<file path="src/rtl/dma_sequencer.sv">
// DMA sequencer: requests the control matrix, loads MAR or PC, then streams a
// burst of source words onto the write bus. Every output is registered.
module dma_sequencer #(
    parameter int width        = 16,
    parameter int len_width    = 8,
    parameter int appr_timeout = 16
) (
    input  logic                 clk,
    input  logic                 rst,
    input  logic                 start,
    input  logic [1:0]           mode,
    input  logic [width-1:0]     base_addr,
    input  logic [len_width-1:0] len,
    input  logic [width-1:0]     data_in,
    input  logic                 data_valid,
    output logic                 data_ready,
    input  logic                 dma_appr,
    output logic                 cpu_dma_req,
    output logic                 cpu_rst,
    output logic [2:0]           we_out,
    output logic                 mar_incr,
    output logic [width-1:0]     bus_data,
    output logic                 busy,
    output logic                 done,
    output logic                 err
);
    localparam int cnt_w = $clog2(appr_timeout + 1);
    localparam logic [cnt_w-1:0] cnt_last = cnt_w'(appr_timeout - 1);

    typedef enum logic [3:0] {
        IDLE      = 4'd0,
        REQ       = 4'd1,
        LDMAR     = 4'd2,
        LDPC      = 4'd3,
        WAIT_DATA = 4'd4,
        WRITE     = 4'd5,
        INCR      = 4'd6,
        RELEASE   = 4'd7,
        FIN       = 4'd8
    } state_t;

    state_t               state_r;
    state_t               nxt_s;
    logic [cnt_w-1:0]     cnt_r;
    logic [len_width-1:0] rem_r;
    logic [width-1:0]     base_r;
    logic                 pc_load_r;
    logic                 abort_r;
    logic                 idle_like_s;
    logic                 accept_s;
    logic                 zero_len_s;
    logic                 reserved_s;
    logic                 in_dma_s;
    logic                 abort_set_s;

    // Start decode, abort detection and next-state selection.
    always_comb begin
        idle_like_s = (state_r == IDLE) || (state_r == FIN);
        accept_s    = idle_like_s && start &&
                      ((mode == 2'b01) || ((mode == 2'b00) && (len != '0)));
        zero_len_s  = idle_like_s && start && (mode == 2'b00) && (len == '0);
        reserved_s  = idle_like_s && start && mode[1];
        in_dma_s    = state_r inside {LDMAR, LDPC, WAIT_DATA, WRITE, INCR};
        abort_set_s = (in_dma_s && !dma_appr) ||
                      ((state_r == REQ) && !dma_appr && (cnt_r >= cnt_last));
        nxt_s       = IDLE;
        case (state_r)
            IDLE, FIN: begin
                if (accept_s) nxt_s = REQ;
                else          nxt_s = IDLE;
            end
            REQ: begin
                if (dma_appr)                nxt_s = pc_load_r ? LDPC : LDMAR;
                else if (cnt_r >= cnt_last)  nxt_s = RELEASE;
                else                         nxt_s = REQ;
            end
            LDMAR: begin
                if (dma_appr) nxt_s = WAIT_DATA;
                else          nxt_s = RELEASE;
            end
            LDPC: nxt_s = RELEASE;
            WAIT_DATA: begin
                if (!dma_appr)       nxt_s = RELEASE;
                else if (data_valid) nxt_s = WRITE;
                else                 nxt_s = WAIT_DATA;
            end
            // rem_r still holds the count including the word being written
            WRITE: begin
                if (!dma_appr)                     nxt_s = RELEASE;
                else if (rem_r <= len_width'(1))   nxt_s = RELEASE;
                else                               nxt_s = INCR;
            end
            INCR: begin
                if (dma_appr) nxt_s = WAIT_DATA;
                else          nxt_s = RELEASE;
            end
            RELEASE: nxt_s = FIN;
            default: nxt_s = IDLE;
        endcase
    end

    // State, transfer context and outputs decoded from the state being entered.
    always_ff @(posedge clk or negedge rst) begin
        if (!rst) begin
            state_r     <= IDLE;
            cnt_r       <= '0;
            rem_r       <= '0;
            base_r      <= '0;
            pc_load_r   <= 1'b0;
            abort_r     <= 1'b0;
            cpu_dma_req <= 1'b0;
            cpu_rst     <= 1'b0;
            busy        <= 1'b0;
            we_out      <= 3'b000;
            mar_incr    <= 1'b0;
            data_ready  <= 1'b0;
            bus_data    <= '0;
            done        <= 1'b0;
            err         <= 1'b0;
        end else begin
            state_r <= nxt_s;
            if (accept_s) begin
                pc_load_r <= mode[0];
                base_r    <= base_addr;
                rem_r     <= len;
                cnt_r     <= '0;
                abort_r   <= 1'b0;
            end else if ((state_r == REQ) && (cnt_r < cnt_last)) begin
                cnt_r <= cnt_r + cnt_w'(1);
            end else if ((state_r == WRITE) && (rem_r != '0)) begin
                rem_r <= rem_r - len_width'(1);
            end
            if (abort_set_s) begin
                abort_r <= 1'b1;
            end

            cpu_dma_req <= 1'b0;
            cpu_rst     <= 1'b0;
            busy        <= 1'b0;
            we_out      <= 3'b000;
            mar_incr    <= 1'b0;
            data_ready  <= 1'b0;
            bus_data    <= '0;
            done        <= zero_len_s;
            err         <= reserved_s;
            case (nxt_s)
                REQ: begin
                    cpu_dma_req <= 1'b1;
                    cpu_rst     <= 1'b1;
                    busy        <= 1'b1;
                end
                LDMAR, LDPC: begin
                    cpu_dma_req <= 1'b1;
                    cpu_rst     <= 1'b1;
                    busy        <= 1'b1;
                    we_out      <= (nxt_s == LDPC) ? 3'b100 : 3'b101;
                    bus_data    <= base_r;
                end
                WAIT_DATA: begin
                    cpu_dma_req <= 1'b1;
                    cpu_rst     <= 1'b1;
                    busy        <= 1'b1;
                    data_ready  <= 1'b1;
                end
                WRITE: begin
                    cpu_dma_req <= 1'b1;
                    cpu_rst     <= 1'b1;
                    busy        <= 1'b1;
                    we_out      <= 3'b011;
                    bus_data    <= data_in;
                end
                INCR: begin
                    cpu_dma_req <= 1'b1;
                    cpu_rst     <= 1'b1;
                    busy        <= 1'b1;
                    mar_incr    <= 1'b1;
                end
                // cpu_rst alone forces the control matrix back to a clean state
                RELEASE: begin
                    cpu_rst <= 1'b1;
                    busy    <= 1'b1;
                end
                FIN: begin
                    done <= !abort_r;
                    err  <= abort_r;
                end
                default: begin
                    cpu_dma_req <= 1'b0;
                end
            endcase
        end
    end
endmodule

</file>
<file path="config.mk">
export PLATFORM = ihp-sg13g2
export DESIGN_NAME = dma_sequencer
export DESIGN_NICKNAME = d
export VERILOG_FILES = /design/src/rtl/dma_sequencer.sv
export SDC_FILE = /design/constraint.sdc
export NUM_CORES = 1
export LEC_CHECK = 0
export BUFFER_PORTS_ARGS = -buffer_cell sg13g2_buf_2
export CORE_UTILIZATION = 47
export CTS_CLUSTER_SIZE = 4
export DETAILED_ROUTE_END_ITERATION = 8
export GPL_TIMING_DRIVEN = 0
export PLACE_DENSITY_LB_ADDON = 0.08
export SETUP_SLACK_MARGIN = 0.4
export SLEW_MARGIN = 20
export SYNTH_ARGS = -nofsm -noshare
export SYNTH_HDL_FRONTEND = slang
export SYNTH_SLANG_ARGS = --single-unit
</file>
<file path="constraint.sdc">
create_clock -name clk -period 2.2 [get_ports clk]
set_input_delay 0.22 -clock clk [delete_from_list [all_inputs] [get_ports clk]]
set_output_delay 0.22 -clock clk [all_outputs]
set_load 0.005 [all_outputs]
</file>
==> reports/qor.txt, run 1 <==
Commonest non-fill, non-tap cell in the layout = buf_2
FF+latch count, synth = 60
DRT antenna net count = 0
Worst setup EP type = register
H-tree depth = 4
Critical Path Fanout Max = 8
Synth Instances = 247
Slew Limit Fails = 0
CTS Buf Count = 17
Maximum vdd drop = 0.00612 V
Vias per inst = 5.55
# setup viols final = 0
Yosys warns = 1
Commonest cells after routing, fill and taps aside = buf_2, dfrbpq_1, nand2_1
Mux cell area share after synthesis = 0.0781
Sequential share of the synthesized area = 0.603
GPL Wtd Cong = 0.499
Number of DRC markers in iteration 0 = 114
Drt pass-1 iters = 4
Finished Layout Cells = 361
Clock Pin Slew Worst Setup and Hold Paths = 0.03 ns
Clock sinks = 60
Initial Util = 0.490
Crit path required time = 2.40 ns
XOR/XNOR Fraction of Synth Area = 0.0179
Cell area after layout = 6100 sq um
First-pass GRT wire length = 14.1 mm
WL/cell = 24.9 microns
Ports = 73
Pre-CTS setup slack = 0.327 ns
Period minus WS final = 1.66 ns
Slew headroom = 0.899
Largest family of logic cells by synthesized area = simple AND/OR/NAND/NOR gates
Setup slack after layout = 0.541 ns
Port bufs = 72
FMAX = 0.603 GHz
Clock Latency Late Sink = 0.33 ns
Pleak = 281 nW
Post-Synthesis Net Count = 294
Layout area overhead = 25.1%
Post-route clock period utilization = 0.754
Site Rows = 26
Mean Syn Cell Area = 19.7 sq um
Pins over their fanout limit = 1
Largest net degree at the start of global routing = 17
Synth cell types = 27
Final Hold Fails = 0
Nets@finish = 406
Grt ovf = 0
Multi-input gate area = 1720 sq um
Routed vias = 2002
Clock root buffer master = buf_4
PD cells = 655 nW/um^2
Type of the worst setup path = register to register
Layout cell share with drive strength beyond 1 = 0.294
Max cap viols = 0
DP Area = 5680 sq um
Worst-case hold slack = 0.0570 ns
Dpl hpwl = 6.97 mm
Core Footprint = 9950 sq um
Violated checks = fanout limit
DRC viols = 0
Fillers = 521
Clk_skew = 0.00349 ns
Mapped Area = 4880 sq um
DIE WIDTH = 137 microns
Setup TNS = 0 ns
Startpoint types = register
Worst path arrival time = 1.86 ns
CTS Buffer Depth = 2
Initial antenna violation count = 0
Register area = 2940 sq um
Full die area = 18700 sq um
Worst-Margin Slew = 0.252 ns
CTS tree = built
Compound-Gate Fraction of Synth Area = 0.0829
Overall routing resource usage = 0.0692
Status = finished with violations
Final WL = 8.97 mm
Height of the die = 137 microns
Post-synthesis simple-gate area fraction = 0.174
Antenna Cells = 0
Vias in the first global route = 2201
Dpl cells = 340
Class of the worst hold path = input port to register
Tap Count = 0
Unrepaired setup endpoints after global routing = false
==> critical path: stages (launching register included) <==
cell and delay [ns]:
dfrbpq_1 0.18, buf_8 0.08, buf_2 0.11, or2_1 0.12
buf_4 0.09, nor3_2 0.13, and2_1 0.14, buf_8 0.08
nor3_2 0.04, buf_8 0.09, buf_2 0.13, buf_8 0.10
buf_2 0.11, o21ai_1 0.11
==> registers in the layout, indices dropped and copies added, names as in the netlist <==
| signal | flops |
|---|---|
| cpu_dma_req | 1 |
| abort_r | 1 |
| cnt_r | 5 |
| rem_r | 8 |
| mar_incr | 1 |
| state_r | 4 |
| data_ready | 1 |
| base_r | 16 |
| busy | 1 |
| done | 1 |
| bus_data | 16 |
| err | 1 |
| pc_load_r | 1 |
| we_out | 3 |
==> synthesized netlist by cell type <==
library cell   n  area share
nor2_1        15       0.022
a21o_1         3      0.0078
a22oi_1        2      0.0044
or2_1          3      0.0056
nand3_1        4      0.0074
buf_2          2      0.0037
o21ai_1       27       0.050
xor2_1         5       0.015
nand3b_1       2      0.0052
and2_1         4      0.0074
dfrbpq_1      60        0.60
nand2b_1       9       0.017
buf_1          4      0.0060
buf_8          4       0.019
inv_1          8      0.0089
nand2_1       42       0.063
xnor2_1        1      0.0030
mux2_1        21       0.078
a21oi_1       11       0.020
nand4_1        2      0.0045
and4_1         1      0.0030
buf_4          2      0.0060
nor3_2         4       0.013
nor3_1         4      0.0074
nor4_1         2      0.0045
nor2b_1        3      0.0056
nor4_2         2      0.0089
==> metrics by stage <==
stage,power [mW],util
floorplan,2.82,-
global placement,3.09,0.556
detailed placement,3.16,0.571
CTS,4.03,0.613
global route,4.22,0.613
finish,4.00,0.613
==> final cells by class <==
| class | count | area share |
|---|---|---|
| Multi-Input combinational cell | 167 | 0.282 |
| Sequential cell | 60 | 0.482 |
| Clock inverter | 4 | 0.00357 |
| Inverter | 8 | 0.00714 |
| Buffer | 12 | 0.0280 |
| Timing Repair Buffer | 93 | 0.133 |
| Clock buffer | 17 | 0.0642 |
==> cells by family after synthesis <==
logic type | count (synthesis)
flops | 60
mux | 21
xor+xnor | 6
simple gates | 97
buf+inv | 20
compound gates | 43
==> routing by layer <==
layer	up-vias	wire length, microns	GRT usage
Metal3	14	4100	0.115
Metal2	869	4850	0.169
Metal4	0	33	0
Metal5	-	0	0
Metal1	1119	-	-
==> repair_timing <==
item / 4_1_cts / 5_1_grt
resized for setup: 2 / 1
hold buffers: 0 / 0
endpoints found under the setup margin: 8 / 8
setup buffers: 0 / 0
cloned: 0 / 0
==> report_power, final <==
group / internal (mW) / switching (mW)
combinational: 0.511 / 0.441
sequential: 2.05 / 0.146
clock: 0.552 / 0.300
==> path summary, 6_finish.rpt <==
path                       slack (ns)  depth (start not counted)      endpoint       start
min in group asynchronous        0.24                          2          done         rst
min                              0.06                          3   bus_data[2]  data_in[2]
max in group asynchronous        1.46                          4     we_out[1]         rst
max reg2reg                      0.54                         13  bus_data[10]  state_r[1]
max                              0.54                         13  bus_data[10]  state_r[1]
min reg2reg                      0.28                          2   bus_data[7]   base_r[7]
(Power assumes the default switching activity.)
==> run 2: changes to the inputs <==
ABC_AREA = 1   (was not set)
clock period = 1.7 ns   (was 2.2 ns; I/O delays follow)
==> reports/qor.txt, run 2 <==
Status = finished with violations
Violated checks = fanout limit
Gate power share = 0.394 (+0.156)
Clock sinks = 60 (unchanged)
Synth area leader = dfrbpq_1
Post-Synthesis Net Count = 344 (+17%)
DRC viols = 0 (unchanged)
Post-route clock period utilization = 0.729 (-0.0251)
Nets@finish = 487 (+20%)
Yosys warns = 1 (unchanged)
Startpoint types = register
Setup TNS = 0 ns (unchanged)
Clock root buffer master = buf_4
Register area = 2950 sq um (+0.31%)
Count leader, synth = dfrbpq_1
Crit path required time = 1.91 ns (-0.49 ns)
Core Footprint = 10700 sq um (+7.3%)
Max stage delay on crit path = 0.20 ns (+0.02 ns)
Clk_skew = 0.00408 ns (+0.000583 ns)
Height of the die = 140 microns (+2.4%)
Period minus WS final = 1.24 ns (-0.420 ns)
# setup viols final = 0 (unchanged)
Cell internal pwr = 4.79 mW (+54%)
Synth Instances = 297 (+20%)
Flop2flop setup slack = 0.46 ns (-0.08 ns)
Max cap viols = 0 (unchanged)
Yosys top cell area share = 0.566 (-0.0364)
Routed wl Metal3 = 4.62 mm (+13%)
Port bufs = 72 (unchanged)
Dpl hpwl = 8.15 mm (+17%)
Fillers = 554 (+6.3%)
Ys flop type = dfrbpq_1
Final WL = 10.6 mm (+18%)
Final Hold Fails = 0 (unchanged)
Drt pass-1 iters = 4 (unchanged)
Critical R2R Capture = bus_data[14]
GPL Wtd Cong = 0.516 (+3.4%)
FF+latch count, synth = 60 (unchanged)
Finished Layout Cells = 442 (+22%)
Clock Pin Slew Worst Setup and Hold Paths = 0.03 ns (about the same)
Site Rows = 27 (+3.8%)
Clock Latency Late Sink = 0.33 ns (about the same)
Vias per inst = 5.49 (-1.0%)
WHS Endpoint = bus_data[9]
Type of the worst setup path = register to register
Slew headroom = 0.883 (-0.0159)
Leading post-synthesis cells by cell area = dfrbpq_1, nand2_1, mux2_1
First-pass GRT wire length = 16.4 mm (+16%)
Dpl cells = 392 (+15%)
Commonest non-fill, non-tap cell in the layout = buf_2
Multi-input gate area = 1890 sq um (+9.8%)
Hold Path Depth = 3 (unchanged)
Number of DRC markers in iteration 0 = 176 (+54%)
Layout area overhead = 33.8%
Metal2 Wirelength = 5.85 mm (+21%)
Maximum vdd drop = 0.0149 V (+140%)
Pleak = 282 nW (+0.46%)
Layout cell share with drive strength beyond 1 = 0.337 (+0.0435)
Top post-synthesis cells by count = dfrbpq_1, nand2_1, nand3_1, nor2_1, inv_1
Initial antenna violation count = 0 (unchanged)
Synth cell types = 25 (-7.4%)
Crit-path cells = buf_1, nand2_1, nand2b_1, nand2_2, nand2b_2, nor2_2, buf_8, buf_8, buf_4, nand4_1, nand2_1
DRT antenna net count = 0 (unchanged)
Full die area = 19600 sq um (+4.8%)
Mapped Area = 5190 sq um (+6.4%)
Pins over their fanout limit = 1 (unchanged)
Metal4 WL post-DR = 164 microns (+400%)
DIE WIDTH = 140 microns (+2.4%)
Unrepaired setup endpoints after global routing = true
R2r worst-path depth = 11 (-2)
Worst-Margin Slew = 0.292 ns (+0.0398 ns)
Vias in the first global route = 2501 (+14%)
Class of the worst hold path = input port to register
Power share of the sequential group = 0.437 (-0.112)
Overall routing resource usage = 0.0771 (+0.00790)
Highest-delay cell along the critical path = dfrbpq_2
Switch share = 0.271 (+0.0496)
Mean Syn Cell Area = 17.5 sq um (-11%)
Clock power frac = 0.169 (-0.044)
Largest net degree at the start of global routing = 17 (unchanged)
PD cells = 946 nW/um^2 (+44%)
Slew Limit Fails = 0 (unchanged)
WL/cell = 24.0 microns (-3.3%)
Sequential share of the synthesized area = 0.566 (-0.0364)
Worst hold start = data_in[9]
Top flop regs = base_r x16, bus_data x16, rem_r x8
CTS tree = built
Commonest cells after routing, fill and taps aside = buf_2, dfrbpq_1, nand2_1
Initial Util = 0.486 (-0.00391)
Worst setup EP type = register
Antenna Cells = 0 (unchanged)
WP buf/inv = 4 (-4)
FMAX = 0.807 GHz (+34%)
CTS Buf Count = 17 (unchanged)
Switching pwr = 1.78 mW (+100%)
Grt ovf = 0 (unchanged)
Critical Path Fanout Max = 8 (unchanged)
Worst path arrival time = 1.45 ns (-0.41 ns)
Worst-case hold slack = 0.0177 ns (-0.0393 ns)
RR Startpoint = state_r[0]
Routed vias = 2426 (+21%)
H-tree depth = 4 (unchanged)
Top delay family on crit path = simple AND/OR/NAND/NOR gates
CTS Buffer Depth = 2 (unchanged)
Tap Count = 0 (unchanged)
Ports = 73 (unchanged)
## run 2: cell types whose count changed after synthesis, sizes merged, moves of 4 or more
cell,before,now
nand3,4,29
nor4,4,0
nand2b,9,4
o21ai,27,14
nand2,42,53
nand4,2,17
mux2,21,16
nor2,15,32
xor2,5,0
inv,8,26
## run 2: layout make-up
cell class	count	area share
Clock inverter	4	0.00313
Buffer	15	0.0368
Multi-Input combinational cell	196	0.272
Sequential cell	60	0.424
Timing Repair Buffer	124	0.185
Inverter	26	0.0219
Clock buffer	17	0.0564
## run 2: power by group through the flow
stage	combinational (mW)	sequential [mW]	clock [mW]
after floorplan	1.43	2.85	0
after global placement	1.90	2.88	0
after detailed placement	2.05	2.88	0
after CTS	2.22	2.87	1.13
after global routing	2.84	2.91	1.19
final	2.59	2.88	1.11
## run 2: per-layer routing
metal   global-route usage  vias up  share of wire
Metal5                   0        -              0
Metal4                   0        0          0.015
Metal3               0.122       36           0.43
Metal2               0.196     1062           0.55
Metal1                   -     1328              -
## run 2: cells by family after synthesis
group                     after synthesis  share of synthesized area
and+or+nand+nor                       152                      0.251
DFF                                    60                      0.566
buffers and inverters                  41                     0.0755
AOI/OAI and AO/OA                      27                     0.0482
muxes                                  16                     0.0559
xor gates and xnor gates                1                    0.00280
## run 2: timing repair
item,CTS,global route
pin swaps,5,11
resized for setup,20,29
endpoints found under the hold margin,4,5
hold buffers,4,5
setup buffers,9,11
gates cloned,0,0
endpoints found under the setup margin,43,40
## run 2: how the worst max path moves through the flow
stage               start           end  depth (start not counted)
2_1_floorplan  state_r[2]   bus_data[6]                         11
3_3_place_gp     cnt_r[0]   bus_data[8]                          9
3_5_place_dp      mode[0]    base_r[10]                         11
4_1_cts        state_r[0]  bus_data[14]                         12
5_1_grt        state_r[0]      rem_r[1]                         11
6_report       state_r[0]  bus_data[14]                         11
## run 2: through the flow
step           power, mW  setup slack (ns)  area [sq um]   util
2_1_floorplan       4.28             0.642          5190      -
3_3_place_gp        4.78             0.469          5840  0.547
3_5_place_dp        4.94            0.0337          6010  0.563
4_1_cts             6.22             0.406          6630  0.620
5_1_grt             6.95             0.372          6950  0.651
6_report            6.57             0.460          6950  0.651
## run 2: worst register-to-register path: cells and delay by family (launching register included)
family | cells | stage delay, ns
buffers and inverters | 4 | 0.34
DFF | 1 | 0.20
and+or+nand+nor | 7 | 0.58
